<file path="src/rtl/i2s_rx.sv">
//==============================================================================
// Module      : i2s_rx
// Description : I2S receiver. Oversamples bclk/lrclk/sdata on the system
//               clock, deserialises left/right slots into DATA_WIDTH-bit
//               two's-complement words and presents each stereo pair on a
//               valid/ready output with a sticky overrun flag.
//               Optional peak meter enabled by defining I2S_RX_PEAK_EN.
// Revision    : 1.0 - initial release
//==============================================================================
`timescale 1ns/1ps
`default_nettype none

module i2s_rx #(
    parameter int DATA_WIDTH = 24
) (
    input  logic                  clk,
    input  logic                  rst_n,
    input  logic                  bclk,
    input  logic                  lrclk,
    input  logic                  sdata,
    output logic                  out_valid,
    input  logic                  out_ready,
    output logic [DATA_WIDTH-1:0] out_left,
    output logic [DATA_WIDTH-1:0] out_right,
    output logic                  overrun,
    input  logic                  overrun_clr,
    output logic [DATA_WIDTH-2:0] peak_l,
    output logic [DATA_WIDTH-2:0] peak_r,
    input  logic                  peak_clr
);

    localparam logic [0:0] ST_UNSYNC = 1'b0;
    localparam logic [0:0] ST_SYNC   = 1'b1;
    localparam logic [5:0] CNT_MAX   = 6'd63;

    logic                  r_bclk_meta;
    logic                  r_bclk_sync;
    logic                  r_bclk_prev;
    logic                  r_lr_meta;
    logic                  r_lr_sync;
    logic                  r_sd_meta;
    logic                  r_sd_sync;
    logic                  r_lr_prev;
    logic [5:0]            r_cnt;
    logic [DATA_WIDTH-1:0] r_shift;
    logic [0:0]            r_state;
    logic                  r_left_present;
    logic [DATA_WIDTH-1:0] r_left_hold;

    logic                  w_rise;
    logic                  w_slot_end;
    logic [DATA_WIDTH-1:0] w_bit_mask;
    logic [DATA_WIDTH-1:0] w_word;
    logic                  w_frame;
    logic                  w_accept;
    logic                  w_drop;

    // Two-flop synchronizers for the codec pins plus a delayed bclk for edge detect
    always_ff @(posedge clk or negedge rst_n) begin
        if (!rst_n) begin
            r_bclk_meta <= 1'b0;
            r_bclk_sync <= 1'b0;
            r_bclk_prev <= 1'b0;
            r_lr_meta   <= 1'b0;
            r_lr_sync   <= 1'b0;
            r_sd_meta   <= 1'b0;
            r_sd_sync   <= 1'b0;
        end else begin
            r_bclk_meta <= bclk;
            r_bclk_sync <= r_bclk_meta;
            r_bclk_prev <= r_bclk_sync;
            r_lr_meta   <= lrclk;
            r_lr_sync   <= r_lr_meta;
            r_sd_meta   <= sdata;
            r_sd_sync   <= r_sd_meta;
        end
    end

    assign w_rise     = r_bclk_sync & ~r_bclk_prev;
    assign w_slot_end = w_rise & (r_lr_sync != r_lr_prev);

    // One-hot position of the current bit (MSB first); all-zero once the
    // counter passes DATA_WIDTH so surplus slot bits fall away
    always_comb begin
        w_bit_mask = '0;
        for (int i = 0; i < DATA_WIDTH; i++) begin
            if (r_cnt == 6'(DATA_WIDTH - 1 - i)) begin
                w_bit_mask[i] = 1'b1;
            end
        end
    end

    // The bit sampled on the lrclk-change rise is the ending word's LSB, so it
    // is merged into the word being latched but never into the new slot
    assign w_word = r_shift | (w_bit_mask & {DATA_WIDTH{r_sd_sync}});

    // Slot deserialiser: bit counter and left-aligned shift register
    always_ff @(posedge clk or negedge rst_n) begin
        if (!rst_n) begin
            r_lr_prev <= 1'b0;
            r_cnt     <= '0;
            r_shift   <= '0;
        end else if (w_rise) begin
            r_lr_prev <= r_lr_sync;
            if (w_slot_end) begin
                r_cnt   <= '0;
                r_shift <= '0;
            end else begin
                r_cnt   <= (r_cnt == CNT_MAX) ? CNT_MAX : r_cnt + 6'd1;
                r_shift <= w_word;
            end
        end
    end

    // Slot-end state machine: first transition only establishes alignment
    always_ff @(posedge clk or negedge rst_n) begin
        if (!rst_n) begin
            r_state        <= ST_UNSYNC;
            r_left_present <= 1'b0;
            r_left_hold    <= '0;
        end else if (w_slot_end) begin
            if (r_state == ST_UNSYNC) begin
                r_state <= ST_SYNC;
            end else if (r_lr_sync) begin
                r_left_hold    <= w_word;
                r_left_present <= 1'b1;
            end else begin
                r_left_present <= 1'b0;
            end
        end
    end

    assign w_frame  = w_slot_end & (r_state == ST_SYNC) & ~r_lr_sync & r_left_present;
    assign w_accept = out_valid & out_ready;
    assign w_drop   = w_frame & out_valid & ~out_ready;

    // Output holding register with valid/ready handshake
    always_ff @(posedge clk or negedge rst_n) begin
        if (!rst_n) begin
            out_valid <= 1'b0;
            out_left  <= '0;
            out_right <= '0;
        end else if (w_frame && (!out_valid || out_ready)) begin
            out_valid <= 1'b1;
            out_left  <= r_left_hold;
            out_right <= w_word;
        end else if (w_accept) begin
            out_valid <= 1'b0;
        end
    end

    // Sticky overrun; a fresh drop wins over a simultaneous clear
    always_ff @(posedge clk or negedge rst_n) begin
        if (!rst_n) begin
            overrun <= 1'b0;
        end else if (w_drop) begin
            overrun <= 1'b1;
        end else if (overrun_clr) begin
            overrun <= 1'b0;
        end
    end

`ifdef I2S_RX_PEAK_EN
    logic [DATA_WIDTH-2:0] r_peak_l;
    logic [DATA_WIDTH-2:0] r_peak_r;
    logic [DATA_WIDTH-2:0] w_mag_l;
    logic [DATA_WIDTH-2:0] w_mag_r;
    logic [DATA_WIDTH-2:0] w_base_l;
    logic [DATA_WIDTH-2:0] w_base_r;

    // Magnitude of a two's-complement sample, most-negative saturated
    function automatic logic [DATA_WIDTH-2:0] f_mag(input logic [DATA_WIDTH-1:0] s);
        logic [DATA_WIDTH-1:0] neg;
        neg = -s;
        if (!s[DATA_WIDTH-1]) begin
            return s[DATA_WIDTH-2:0];
        end else if (s == {1'b1, {(DATA_WIDTH-1){1'b0}}}) begin
            return '1;
        end else begin
            return neg[DATA_WIDTH-2:0];
        end
    endfunction

    assign w_mag_l  = f_mag(r_left_hold);
    assign w_mag_r  = f_mag(w_word);
    assign w_base_l = peak_clr ? '0 : r_peak_l;
    assign w_base_r = peak_clr ? '0 : r_peak_r;

    // Peak hold over every completed frame, stored or dropped
    always_ff @(posedge clk or negedge rst_n) begin
        if (!rst_n) begin
            r_peak_l <= '0;
            r_peak_r <= '0;
        end else if (w_frame) begin
            r_peak_l <= (w_mag_l > w_base_l) ? w_mag_l : w_base_l;
            r_peak_r <= (w_mag_r > w_base_r) ? w_mag_r : w_base_r;
        end else if (peak_clr) begin
            r_peak_l <= '0;
            r_peak_r <= '0;
        end
    end

    assign peak_l = r_peak_l;
    assign peak_r = r_peak_r;
`else
    logic w_unused_peak_clr;

    assign w_unused_peak_clr = peak_clr;
    assign peak_l            = '0;
    assign peak_r            = '0;
`endif

endmodule

`default_nettype wire

</file>
<file path="config.mk">
export PLATFORM = asap7
export DESIGN_NAME = i2s_rx
export DESIGN_NICKNAME = d
export VERILOG_FILES = /design/src/rtl/i2s_rx.sv
export SDC_FILE = /design/constraint.sdc
export NUM_CORES = 1
export LEC_CHECK = 0
export BUFFER_PORTS_ARGS = -buffer_cell BUFx3_ASAP7_75t_R
export CORE_MARGIN = 1
export CORE_UTILIZATION = 45
export CORNER = BC
export DETAILED_ROUTE_END_ITERATION = 7
export PLACE_DENSITY = 0.74
export SYNTH_ARGS = -nofsm -noshare
export SYNTH_HDL_FRONTEND = slang
export SYNTH_SLANG_ARGS = --single-unit
</file>
<file path="constraint.sdc">
# times in ps, capacitances in fF
create_clock -name clk -period 260 [get_ports clk]
set_input_delay 26 -clock clk [delete_from_list [all_inputs] [get_ports clk]]
set_output_delay 26 -clock clk [all_outputs]
set_load 2 [all_outputs]
</file>
# After elaboration in Yosys (flattened, before gate mapping)
# Index checks and enable logic that the tools add are counted.
# W data, S select, Z words.
dict set report op_classes {
  add_sub_neg 1
  eq_ne 25
  muxes 32
  bitwise_logic 13
  reduce_logical 8
}
# operator count
set ops {}
lappend ops {{$eq A6 B4 Y1 const B} 8}
lappend ops {{$eq A6 B5 Y1 const B} 8}
lappend ops {{$mux W1} 29}
lappend ops {{$and A24 B24 Y24} 1}
lappend ops {{$eq A6 B3 Y1 const B} 4}
lappend ops {{$mux W24} 1}
lappend ops {{$or A24 B24 Y24} 1}
lappend ops {{$eq A6 B2 Y1 const B} 2}
lappend ops {{$mux W6} 2}
lappend ops {{$and A1 B1 Y1} 8}
lappend ops {{$add A6 B1 Y6 const B} 1}
lappend ops {{$eq A6 B1 Y1 const B} 1}
lappend ops {{$eq A6 B6 Y1 const B} 1}
lappend ops {{$logic_not A6 Y1} 1}
lappend ops {{$reduce_bool A2 Y1} 2}
lappend ops {{$not A1 Y1} 3}
lappend ops {{$reduce_and A3 Y1} 1}
lappend ops {{$reduce_and A2 Y1} 1}
lappend ops {{$logic_and A1 B1 Y1} 1}
lappend ops {{$logic_not A1 Y1} 1}
lappend ops {{$logic_or A1 B1 Y1} 1}
lappend ops {{$ne A1 B1 Y1} 1}
dict set report word_totals {
  register_bits 114
  input_bits 8
  output_inout_bits 96
  wordCells 96
}

# Longest topological paths before layout
# Gate-level depths: netlist of run 1.
dict set report logic_depth {
  ltp_word 9
  ltp_mapped 7
  depth_no_buf 4
}

# Worst setup path after synthesis of run 1
# OpenSTA, ideal clock, no wires.
dict set report synth_timing {
  path_kind {register to register}
  startpoint {register r_bclk_prev}
  endpoint {register r_left_hold[15]}
  setup_time_ps 14.7
  arrival_ps 162.5
  required_time_ps 245.3
  slack_ps 82.8
  stages_incl_launch_ff 6
  path_buffers 1
  period_less_slack_ps 177.2
  cell_sequence {DFFASRHQNx1 INVx2 OR5x1 BUFx2 NAND2x1 OA21x2}
}
dict set report synth_via {
  elab_chain_len 4
}
# element line
set synth_lines {}
lappend synth_lines {{start: declaration} 38} ;# logic r_bclk_prev;
lappend synth_lines {{start signal: assignment} 71} ;# r_bclk_prev <= r_bclk_sync;
lappend synth_lines {{$not A1 Y1} 79} ;# assign w_rise = r_bclk_sync & ~r_bclk_prev;
lappend synth_lines {{$and A1 B1 Y1} 79}
lappend synth_lines {{$and A1 B1 Y1} 80} ;# assign w_slot_end = w_rise & (r_lr_sync != r_lr_prev);
lappend synth_lines {{$reduce_and A3 Y1 (no line)} -}
lappend synth_lines {{end signal: assignment} 125} ;# r_left_hold <= w_word;
lappend synth_lines {{end: declaration} 48} ;# logic [DATA_WIDTH-1:0] r_left_hold;
# Every way passes these cells.
# A chain may end at the register's enable or synchronous reset.

# Worst setup path in the final report of run 1
dict set report layout_timing {
  startpoint {register r_bclk_sync}
  endpoint {register overrun}
}
dict set report layout_via {
  elab_chain_len 8
  elab_cells_between_ends 9
  cone_classes {mux (1); bitwise (7); reduce/logical (1)}
}
# element line
set layout_lines {}
lappend layout_lines {{start: declaration} 37} ;# logic r_bclk_sync;
lappend layout_lines {{start signal: assignment} 70} ;# r_bclk_sync <= r_bclk_meta;
lappend layout_lines {{$and A1 B1 Y1 *} 79}
lappend layout_lines {{$and A1 B1 Y1 *} 80}
lappend layout_lines {{$and A1 B1 Y1 * (3 in a row)} 133} ;# assign w_frame = w_slot_end & (r_state == ST_SYNC) & ~r_lr_sync & r_left_present;
lappend layout_lines {{$and A1 B1 Y1 * (2 in a row)} 135} ;# assign w_drop = w_frame & out_valid & ~out_ready;
lappend layout_lines {{$mux W1 or $reduce_bool A2 Y1 (tied branches)} -}
lappend layout_lines {{end signal: assignment} 155} ;# overrun <= 1'b0;
lappend layout_lines {{end signal: assignment} 157} ;# overrun <= 1'b1;
lappend layout_lines {{end signal: assignment} 159} ;# overrun <= 1'b0;
lappend layout_lines {{end: declaration} 25} ;# output logic overrun,
# Every way passes the cells marked *; elsewhere a longest branch is shown, timed or not.

==> impl_metrics.json, run 1 <==
{
  "drive_gt1_frac": 0.273,
  "insertion_delay_ps": 63,
  "cts.reportedPaths.clkPinSlew_ps": 10,
  "worst-setup-path-type": "reg2reg",
  "overflow_after_grt": 0,
  "power.total_uw": 2740,
  "ys_warn_count": 1,
  "cts_max_level": 4,
  "hold_path.class": "in2async",
  "synth.avg_cell_area_um2": 0.150,
  "viasPerCell": 6.22,
  "ios": 104,
  "grt_pass1_vias": 4800,
  "tritoncts": "built",
  "critical-path-slowest-cell": "DFFASRHQNx1_ASAP7_75t_R",
  "grt_start_max_net_pins": 53,
  "fillers": 897,
  "synthCells": 535,
  "postPlaceCellArea_um2": 89.1,
  "p_per_area_nw_per_um2": 28600,
  "port_buffers": 56,
  "finalHoldWorstSlack_ps": 1.90,
  "grt_use_total": 0.0766,
  "layout.cell_area.non_filler_um2": 95.7,
  "final.min_clock_period_ps": 216,
  "grt_first_pass_wirelength_mm": 2.30,
  "route.detailed.drc": 0,
  "die_h_um": 15.3,
  "worst-slew-pin-transition_ps": 125,
  "cp_slowest_stage_delay_ps": 67,
  "die_width_um": 15.3,
  "nets": 722,
  "worstPathMaxFanout": 30,
  "drt_first_pass_iters": 4,
  "critPathTopFamily": "buffers and inverters",
  "clockRootBuffer": "BUFx4_ASAP7_75t_R",
  "critPathLaunchType": "flip-flop",
  "num_vias": 5123,
  "r2r.worst_path.cells": 6,
  "timing.fmax_mhz": 4620,
  "cts_inserted_buffers": 17,
  "maxCapViolCount": 0,
  "initial_drc_count": 112,
  "grt_setup_unrepaired": "no",
  "critical_path.reg2reg.endpoint": "overrun",
  "final.setup_skew_ps": 6.67,
  "synth.cell_area_um2": 80.2,
  "critPathRequiredTime_ps": 306,
  "syn2layout_area_growth_pct": 19.3,
  "finalHoldViolations": 0,
  "initial_utilization": 0.456,
  "rrSetupSlack_ps": 44,
  "detailedPlacementHpwl_um": 996,
  "result_of_the_run": "complete, no violations",
  "finalMaxSlewViolations": 0,
  "end_kind": "flip-flop",
  "yosysSeqAreaShare": 0.539,
  "route.detailed.wl_per_inst_um": 1.73,
  "netlist-cell-type-count": 29,
  "rr_startpoint": "r_bclk_sync",
  "critical_path_buf_inv_count": 4,
  "total_leakage_power_uw": 0.0445,
  "timing.critical_path.arrival_ps": 262,
  "tns_ps": 0,
  "antenna-diode-count": 0,
  "flip_flop_and_latch_count_after_synthesis": 114,
  "gp_routability_congestion": 0.591,
  "finalCritPeriodShare": 0.832,
  "clock_tree_buffer_depth": 2,
  "peakVddDrop_v": 0.00544,
  "remaining_max_slew_budget_at_the_tightest_pin": 0.609,
  "numClockSinks": 114,
  "layout_common_cells": "DFFASRHQNx1_ASAP7_75t_R (114), TIEHIx1_ASAP7_75t_R (114), OA21x2_ASAP7_75t_R (73)",
  "floorplan.core_area_um2": 176,
  "crit_path_cell_trace": "INVx6 > AND5x2 > BUFx3 > INVx1 > OAI22x1 > BUFx2",
  "finalSetupViolations": 0,
  "standard_cell_rows": 49,
  "antenna_violating_nets_post_route": 0,
  "totalWireLength_mm": 1.42,
  "die_area_um2": 236
}
how the worst max path moves through the flow:
stage,from,to,slack [ps],cells past startpoint
finish,r_bclk_sync,overrun,44,6
global route,r_bclk_sync,overrun,37,6
CTS,r_bclk_sync,overrun,47,6
detailed placement,r_bclk_sync,out_right[2],59,5
global placement,r_bclk_sync,out_right[4],61,5
floorplan,r_bclk_prev,r_left_hold[15],83,5
worst register-to-register path, stage delays in order (launching register included):
cell and delay [ps]:
DFFASRHQNx1_ASAP7_75t_R 67, INVx6_ASAP7_75t_R 15, AND5x2_ASAP7_75t_R 34, BUFx3_ASAP7_75t_R 32, INVx1_ASAP7_75t_R 26, OAI22x1_ASAP7_75t_R 13, BUFx2_ASAP7_75t_R 17
where the power goes:
group	leakage, uW	switching, uW	total (uW)	internal [uW]
logic	0.0267	413	889	476
registers	0.0130	149	1060	906
clock network	0.00478	261	794	534
cell usage after synthesis:
| cell type | n | area (um2) |
|---|---|---|
| AND2x2_ASAP7_75t_R | 1 | 0.0875 |
| OR4x1_ASAP7_75t_R | 6 | 0.612 |
| INVx6_ASAP7_75t_R | 1 | 0.117 |
| AND5x2_ASAP7_75t_R | 1 | 0.292 |
| INVx2_ASAP7_75t_R | 1 | 0.0583 |
| AND3x1_ASAP7_75t_R | 27 | 2.36 |
| OAI22x1_ASAP7_75t_R | 2 | 0.292 |
| TIEHIx1_ASAP7_75t_R | 1 | 0.0437 |
| OR2x2_ASAP7_75t_R | 3 | 0.262 |
| TIELOx1_ASAP7_75t_R | 1 | 0.0437 |
| AO21x1_ASAP7_75t_R | 26 | 2.27 |
| OAI21x1_ASAP7_75t_R | 24 | 2.80 |
| AOI21x1_ASAP7_75t_R | 27 | 3.15 |
| DFFASRHQNx1_ASAP7_75t_R | 114 | 43.2 |
| BUFx12f_ASAP7_75t_R | 1 | 0.262 |
| AND5x1_ASAP7_75t_R | 1 | 0.117 |
| OR3x1_ASAP7_75t_R | 12 | 1.05 |
| NAND2x2_ASAP7_75t_R | 1 | 0.146 |
| NAND2x1_ASAP7_75t_R | 35 | 3.06 |
| OA21x2_ASAP7_75t_R | 73 | 7.45 |
| BUFx2_ASAP7_75t_R | 67 | 4.88 |
| INVx1_ASAP7_75t_R | 62 | 2.71 |
| BUFx4f_ASAP7_75t_R | 2 | 0.233 |
| OR5x1_ASAP7_75t_R | 5 | 0.583 |
| BUFx3_ASAP7_75t_R | 7 | 0.612 |
| XOR2x2_ASAP7_75t_R | 1 | 0.160 |
| NOR2x1_ASAP7_75t_R | 27 | 2.36 |
| BUFx6f_ASAP7_75t_R | 5 | 0.729 |
| AND3x4_ASAP7_75t_R | 1 | 0.204 |
routing by layer:
layer | wire, um | vias up | GRT usage
M6 | 0 | 0 | 0
M5 | 71 | 0 | 0.0287
M2 | 497 | 2794 | 0.171
M3 | 692 | 357 | 0.148
M7 | 0 | - | 0
M4 | 163 | 80 | 0.0303
M1 | - | 1892 | -
cell families (layout without fill, tap and decap cells):
kind of cell / Yosys count / after routing / synth area share
flip-flops: 114 / 114 / 0.539
buffers and inverters: 146 / 179 / 0.120
other: 2 / 160 / 0.00109
AND/OR/NAND/NOR: 120 / 120 / 0.139
XOR/XNOR: 1 / 1 / 0.00200
AO/OA/AOI/OAI: 152 / 152 / 0.199
layout make-up:
class | count | area [um2] | share of cell area
clock buffer | 29 | 5.09 | 0.0532
clock inverter | 2 | 0.146 | 0.00152
inverter | 64 | 2.89 | 0.0302
multi-input combinational | 273 | 27.3 | 0.285
sequential | 114 | 43.2 | 0.452
tap | 98 | 2.86 | 0.0299
tie | 160 | 7.00 | 0.0732
timing repair buffer | 84 | 7.20 | 0.0753
metrics by stage:
stage,std cells,utilization,setup WS (ps)
global placement,775,0.507,61.2
finish,824,0.544,43.7
detailed placement,775,0.507,58.7
global route,824,0.544,36.7
floorplan,693,-,82.8
CTS,824,0.544,46.8
state kept, by name (all words and copies together), names as in the netlist, 6 cells and up:
| name | count |
|---|---|
| out_left | 24 |
| out_right | 24 |
| r_left_hold | 24 |
| r_cnt | 6 |
| r_shift | 24 |
repair_timing:
action / in CTS / in global routing
setup endpoints to repair: 0 / 0
endpoints found under the hold margin: 40 / 0
setup buffers: 0 / 0
hold buffers: 18 / 0
gates resized for setup: 0 / 0
(Power assumes the default switching activity.)
==> run 2: changes to the inputs <==
--- a/config.mk
+++ b/config.mk
@@ -10,7 +10,7 @@
 export CORE_UTILIZATION = 45
 export CORNER = BC
 export DETAILED_ROUTE_END_ITERATION = 7
-export PLACE_DENSITY = 0.74
+export PLACE_DENSITY = 0.77
 export SYNTH_ARGS = -nofsm -noshare
 export SYNTH_HDL_FRONTEND = slang
 export SYNTH_SLANG_ARGS = --single-unit
==> constraint.sdc (replaced) <==
# times in ps, capacitances in fF
create_clock -name clk -period 190 [get_ports clk]
set_input_delay 19 -clock clk [delete_from_list [all_inputs] [get_ports clk]]
set_output_delay 19 -clock clk [all_outputs]
set_load 2 [all_outputs]
==> run 2 against run 1 <==
Net effect:
- cell count is 1.6% higher
- via count up 1.8%
- sequential power increased by 36%
- critical path depth decreased by 1
- die area stayed put
- flip-flop and latch count stayed put
- combinational power rose by 41%
- wire length increased by 2.5%
- clock-buffer cell count shrank 1
- core utilization rose by 0.89 points
- maximum frequency rose by 14%
- highest routed layer unchanged
==> impl_metrics.json, run 2 (synthesis results as in run 1) <==
{
  "worst_hold_path.num_cells": 5,
  "drt_first_pass_iters": 4,
  "viasPerCell": 6.23,
  "setup.worst_path.end": "out_right[7]",
  "timing.fmax_mhz": 5270,
  "finalMaxSlewViolations": 0,
  "num_vias": 5213,
  "critical-path-slowest-cell": "DFFASRHQNx1_ASAP7_75t_R",
  "finalHoldViolations": 0,
  "die_area_um2": 236,
  "overflow_after_grt": 0,
  "fin_cells": 837,
  "numClockSinks": 114,
  "regArea_um2": 43.2,
  "result_of_the_run": "complete, no violations",
  "port_buffers": 56,
  "rrSetupSlack_ps": 0.4,
  "critPathTopFamily": "flip-flops",
  "detailedPlacementHpwl_mm": 1.04,
  "floorplan.core_area_um2": 176,
  "route.detailed.wl_per_inst_um": 1.74,
  "nets": 736,
  "critPathLaunchType": "flip-flop",
  "worst-slew-pin-transition_ps": 120,
  "detail_route.wirelength.m2_um": 477,
  "route.detailed.drc": 0,
  "power.total_uw": 3770,
  "grt_use_total": 0.0791,
  "postCtsSetupRepairBufs": 0,
  "m4RoutedLength_um": 183,
  "cts_inserted_buffers": 17,
  "tritoncts": "built",
  "drive_gt1_frac": 0.286,
  "worstPathMaxFanout": 30,
  "gp_routability_congestion": 0.617,
  "clockRootBuffer": "BUFx4_ASAP7_75t_R",
  "finalCritPeriodShare": 0.998,
  "grt_setup_unrepaired": "yes",
  "multi_input_gate_area_um2": 27.3,
  "hold_path.class": "in2reg",
  "cts_max_level": 4,
  "layout_common_cells": "DFFASRHQNx1_ASAP7_75t_R (114), TIEHIx1_ASAP7_75t_R (114), OA21x2_ASAP7_75t_R (73)",
  "grt_pass1_vias": 4714,
  "finalSetupViolations": 0,
  "initial_drc_count": 159,
  "antenna-diode-count": 0,
  "peakVddDrop_v": 0.00819,
  "standard_cell_rows": 49,
  "critical_path_depth_in_cells": 5,
  "grt_start_max_net_pins": 37,
  "grt_first_pass_wirelength_mm": 2.37,
  "antenna_violating_nets_post_route": 0,
  "p_per_area_nw_per_um2": 38800,
  "rr_startpoint": "r_bclk_sync",
  "dr_wl_m3_um": 720,
  "clock_tree_buffer_depth": 2,
  "critPathRequiredTime_ps": 235,
  "critical_path.reg2reg.endpoint": "out_right[7]",
  "final.setup.worst_slack_ps": 0.370,
  "ios": 104,
  "startpoint": "r_bclk_sync",
  "critical_path_buf_inv_count": 2,
  "total_leakage_power_uw": 0.0466,
  "timing.critical_path.arrival_ps": 235,
  "maxCapViolCount": 0,
  "r2r.worst_path.cells": 5,
  "fillers": 882,
  "crit_path_cell_trace": "INVx6 > AND5x2 > NAND2x2 > BUFx6f > OA21x2",
  "place_inst": 786,
  "insertion_delay_ps": 62,
  "end_kind": "flip-flop",
  "totalWireLength_mm": 1.46,
  "cp_slowest_stage_delay_ps": 56,
  "final.min_clock_period_ps": 190,
  "final.setup_skew_ps": 4.45,
  "initial_utilization": 0.456,
  "syn2layout_area_growth_pct": 21.3,
  "die_width_um": 15.3,
  "remaining_max_slew_budget_at_the_tightest_pin": 0.624,
  "die_h_um": 15.3,
  "pre_cts_slack_ps": 11.2,
  "cts.reportedPaths.clkPinSlew_ps": 10,
  "worst-setup-path-type": "reg2reg"
}
[run 2: worst min path at each step]
stage	start	slack, ps	endpoint
3_5_place_dp	bclk	19	r_bclk_meta
2_1_floorplan	rst_n	2	out_left[0]
3_3_place_gp	bclk	19	r_bclk_meta
4_1_cts	sdata	3	r_sd_meta
6_report	bclk	3	r_bclk_meta
5_1_grt	bclk	0.7	r_bclk_meta
[run 2: final cells by class]
| cell class | instances | area share |
|---|---|---|
| Sequential cell | 114 | 0.445 |
| Multi-Input combinational cell | 273 | 0.280 |
| Timing Repair Buffer | 98 | 0.0907 |
| Tie cell | 160 | 0.0720 |
| Clock buffer | 28 | 0.0516 |
| Inverter | 64 | 0.0297 |
| Tap cell | 98 | 0.0294 |
| Clock inverter | 2 | 0.00165 |
[run 2: power breakdown]
part / internal [uW] / switching (uW) / total, uW
logic: 670 / 577 / 1250
clock network: 724 / 359 / 1080
registers: 1240 / 202 / 1440
total: 2630 / 1140 / 3770
[run 2: metal layers]
metal  up-vias  part of all wire  track usage
M4          88              0.13       0.0308
M1        1919                 -            -
M7           -                 0            0
M6           0                 0            0
M3         400              0.49        0.156
M2        2806              0.33        0.172
M5           0             0.053       0.0314
[run 2: worst reg2reg max path, stage delays in order (launching register included)]
cell and delay (ps):
DFFASRHQNx1_ASAP7_75t_R 56, INVx6_ASAP7_75t_R 10, AND5x2_ASAP7_75t_R 27, NAND2x2_ASAP7_75t_R 15, BUFx6f_ASAP7_75t_R 19, OA21x2_ASAP7_75t_R 46
[run 2: repair_timing]
action / CTS / global route
gates resized for setup: 0 / 2
setup endpoints to repair: 0 / 1
hold endpoints to repair: 39 / 0
hold buffers: 21 / 0
[run 2: through the flow]
stage          hold slack, ps  TNS, ps   util  instance area [um2]
2_1_floorplan            2.10        0      -                 87.1
3_3_place_gp             19.3        0  0.514                 90.4
3_5_place_dp             19.2        0  0.514                 90.4
4_1_cts                  2.57        0  0.552                 97.1
5_1_grt                 0.680    -1.67  0.553                 97.2
6_report                 3.43        0  0.553                 97.2
==> run 3: changes to the inputs <==
--- a/config.mk
+++ b/config.mk
@@ -5,12 +5,14 @@
 export SDC_FILE = /design/constraint.sdc
 export NUM_CORES = 1
 export LEC_CHECK = 0
+export ABC_AREA = 1
 export BUFFER_PORTS_ARGS = -buffer_cell BUFx3_ASAP7_75t_R
 export CORE_MARGIN = 1
 export CORE_UTILIZATION = 45
 export CORNER = BC
+export CTS_BUF_LIST = BUFx8_ASAP7_75t_R
 export DETAILED_ROUTE_END_ITERATION = 7
-export PLACE_DENSITY = 0.77
+export PLACE_DENSITY = 0.76
 export SYNTH_ARGS = -nofsm -noshare
 export SYNTH_HDL_FRONTEND = slang
 export SYNTH_SLANG_ARGS = --single-unit
==> run 3 against run 2 <==
Net effect:
- first-iteration DRC count shrank 45%
- cell count rose by 11%
- maximum frequency grew 1.8%
- non-clock buffer count shrank 1
- register-to-register slack gained 3 ps
- clock-buffer cell count is 9 lower
- synthesized cell count is 15% higher
- sequential share of layout area fell by 4.3 points
- largest power group is now the clock network
- highest routed layer unchanged
==> impl_metrics.json, run 3 <==
{
  "place_inst": 880,
  "insertion_delay_ps": 48,
  "final.setup_skew_ps": 4.66,
  "power.total_uw": 1790,
  "drive_gt1_frac": 0.173,
  "multi_input_gate_area_um2": 36.0,
  "result_of_the_run": "complete, no violations",
  "totalWireLength_mm": 1.52,
  "total_leakage_power_uw": 0.0500,
  "worst-setup-path-type": "reg2reg",
  "viasPerCell": 5.91,
  "synth_top_area_share": 0.476,
  "hold_path.class": "in2async",
  "end_kind": "flip-flop",
  "timing.fmax_mhz": 5370,
  "finalHoldViolations": 0,
  "ys_warn_count": 1,
  "yosys.area.top_type": "DFFASRHQNx1_ASAP7_75t_R",
  "finalMaxSlewViolations": 0,
  "clockRootBuffer": "BUFx8_ASAP7_75t_R",
  "antenna_violating_nets_post_route": 0,
  "timing.critical_path.arrival_ps": 218,
  "netlist-cell-type-count": 26,
  "fillers": 1002,
  "netlist_top_cells_count": "INVx1_ASAP7_75t_R (116), DFFASRHQNx1_ASAP7_75t_R (114), OAI21x1_ASAP7_75t_R (98)",
  "die_h_um": 16.2,
  "antenna-diode-count": 0,
  "standard_cell_rows": 52,
  "route.detailed.wl_per_inst_um": 1.64,
  "grt_first_pass_wirelength_mm": 2.53,
  "gp_routability_congestion": 0.555,
  "remaining_max_slew_budget_at_the_tightest_pin": 0.724,
  "final.min_clock_period_ps": 186,
  "die_area_um2": 263,
  "synth.avg_cell_area_um2": 0.148,
  "flip_flop_and_latch_count_after_synthesis": 114,
  "p_per_area_nw_per_um2": 16700,
  "numClockSinks": 114,
  "worst-slew-pin-transition_ps": 88.4,
  "crit_path_cell_trace": "XNOR2x2 > NOR2x2 > NAND3x2 > BUFx6f > OAI22x1 > BUFx2",
  "tns_ps": 0,
  "tritoncts": "built",
  "grt_use_total": 0.0743,
  "grt_start_max_net_pins": 42,
  "overflow_after_grt": 0,
  "synth_comb_area_leader": "simple AND/OR/NAND/NOR gates",
  "maxCapViolCount": 0,
  "critPathLaunchType": "flip-flop",
  "synth.cell_area_um2": 90.8,
  "floorplan.core_area_um2": 199,
  "initial_utilization": 0.457,
  "peakVddDrop_v": 0.00544,
  "finalSetupViolations": 0,
  "critical-path-slowest-cell": "DFFASRHQNx1_ASAP7_75t_R",
  "yosysMostFrequentCell": "INVx1_ASAP7_75t_R",
  "grt_setup_unrepaired": "yes",
  "xor_xnor_fraction_of_synth_area": 0.00353,
  "cp_slowest_stage_delay_ps": 51,
  "critical_path_buf_inv_count": 2,
  "synth_compound_gate_area_share": 0.188,
  "die_width_um": 16.2,
  "critPathTopFamily": "flip-flops",
  "worstPathMaxFanout": 20,
  "clock_tree_buffer_depth": 2,
  "num_vias": 5483,
  "synth-async-reset-ratio": 1.00,
  "nets": 818,
  "critPathRequiredTime_ps": 222,
  "ios": 104,
  "yosysSeqAreaShare": 0.476,
  "initial_drc_count": 87,
  "yosys_most_used_dff": "DFFASRHQNx1_ASAP7_75t_R",
  "layout_common_cells": "INVx1_ASAP7_75t_R (118), DFFASRHQNx1_ASAP7_75t_R (114), TIEHIx1_ASAP7_75t_R (114)",
  "cts_inserted_buffers": 17,
  "cts_max_level": 4,
  "finalHoldWorstSlack_ps": 2.56,
  "regArea_um2": 43.2,
  "synthCells": 613,
  "layout_commonest_cell": "INVx1_ASAP7_75t_R",
  "syn2layout_area_growth_pct": 18.5,
  "cts.reportedPaths.clkPinSlew_ps": 11,
  "finalCritPeriodShare": 0.980,
  "port_buffers": 56,
  "drt_first_pass_iters": 3,
  "grt_pass1_vias": 5353,
  "fin_cells": 927,
  "detailedPlacementHpwl_mm": 1.15,
  "synth_simple_gate_area_frac": 0.204,
  "synthTopCellsByArea": "DFFASRHQNx1_ASAP7_75t_R (48%), OAI21x1_ASAP7_75t_R (13%), NAND2x1_ASAP7_75t_R (9.1%)",
  "route.detailed.drc": 0,
  "yosys.area_share.adder": 0
}
run 3: path summary, 6_finish.rpt:
path                            slack (ps)        start  cells after the start          end
max in group asynchronous              159        rst_n                      3     r_cnt[3]
worst max-delay path                     4    r_lr_prev                      6      overrun
worst max register to register           4    r_lr_prev                      6      overrun
worst min register to register          29  r_bclk_meta                      1  r_bclk_sync
worst min-delay path                     3        rst_n                      3  r_shift[21]
min in group clk                         5        lrclk                      4    r_lr_meta
run 3: repair_timing:
item                                    4_1_cts  5_1_grt
setup buffers                                 0        1
resized for setup                             0        0
hold buffers                                 14        0
hold endpoints to repair                     25        0
endpoints found under the setup margin        0        8
run 3: layout make-up:
| class | instances | area share |
|---|---|---|
| tap | 104 | 0.0282 |
| multi-input combinational | 302 | 0.335 |
| tie | 160 | 0.0650 |
| sequential | 114 | 0.402 |
| timing repair buffer | 97 | 0.0829 |
| clock buffer | 19 | 0.0309 |
| clock inverter | 13 | 0.00786 |
| inverter | 118 | 0.0487 |
run 3: cells by family after synthesis:
logic type / after synthesis
and+or+nand+nor: 166
buffers and inverters: 195
other: 2
AOI/OAI and AO/OA: 134
DFF: 114
xor gates and xnor gates: 2
run 3: through the flow:
| stage | worst slack, ps | util | instance area (um2) |
|---|---|---|---|
| 2_1_floorplan | 2.60 | - | 97.7 |
| 3_3_place_gp | 12.5 | 0.515 | 102 |
| 3_5_place_dp | 11.8 | 0.515 | 102 |
| 4_1_cts | 4.84 | 0.541 | 107 |
| 5_1_grt | -0.810 | 0.542 | 108 |
| 6_report | 3.74 | 0.542 | 108 |
run 3: worst register-to-register path, stage by stage, from the launching register on:
cell                     delay [ps]
DFFASRHQNx1_ASAP7_75t_R          51
XNOR2x2_ASAP7_75t_R              34
NOR2x2_ASAP7_75t_R               13
NAND3x2_ASAP7_75t_R              14
BUFx6f_ASAP7_75t_R               25
OAI22x1_ASAP7_75t_R              18
BUFx2_ASAP7_75t_R                16
run 3: power by group:
| group | switching (uW) | total [uW] | internal [uW] |
|---|---|---|---|
| sequential | 23.5 | 610 | 587 |
| combinational | 241 | 343 | 103 |
| clock | 366 | 840 | 474 |
| total | 630 | 1790 | 1160 |
run 3: routing by layer:
metal / wire length [um] / up-vias / global-route usage
M2: 530 / 3005 / 0.162
M5: 59 / 0 / 0.0237
M4: 149 / 85 / 0.0284
M7: 0 / - / 0
M3: 783 / 289 / 0.150
M6: 0 / 0 / 0
M1: - / 2104 / -
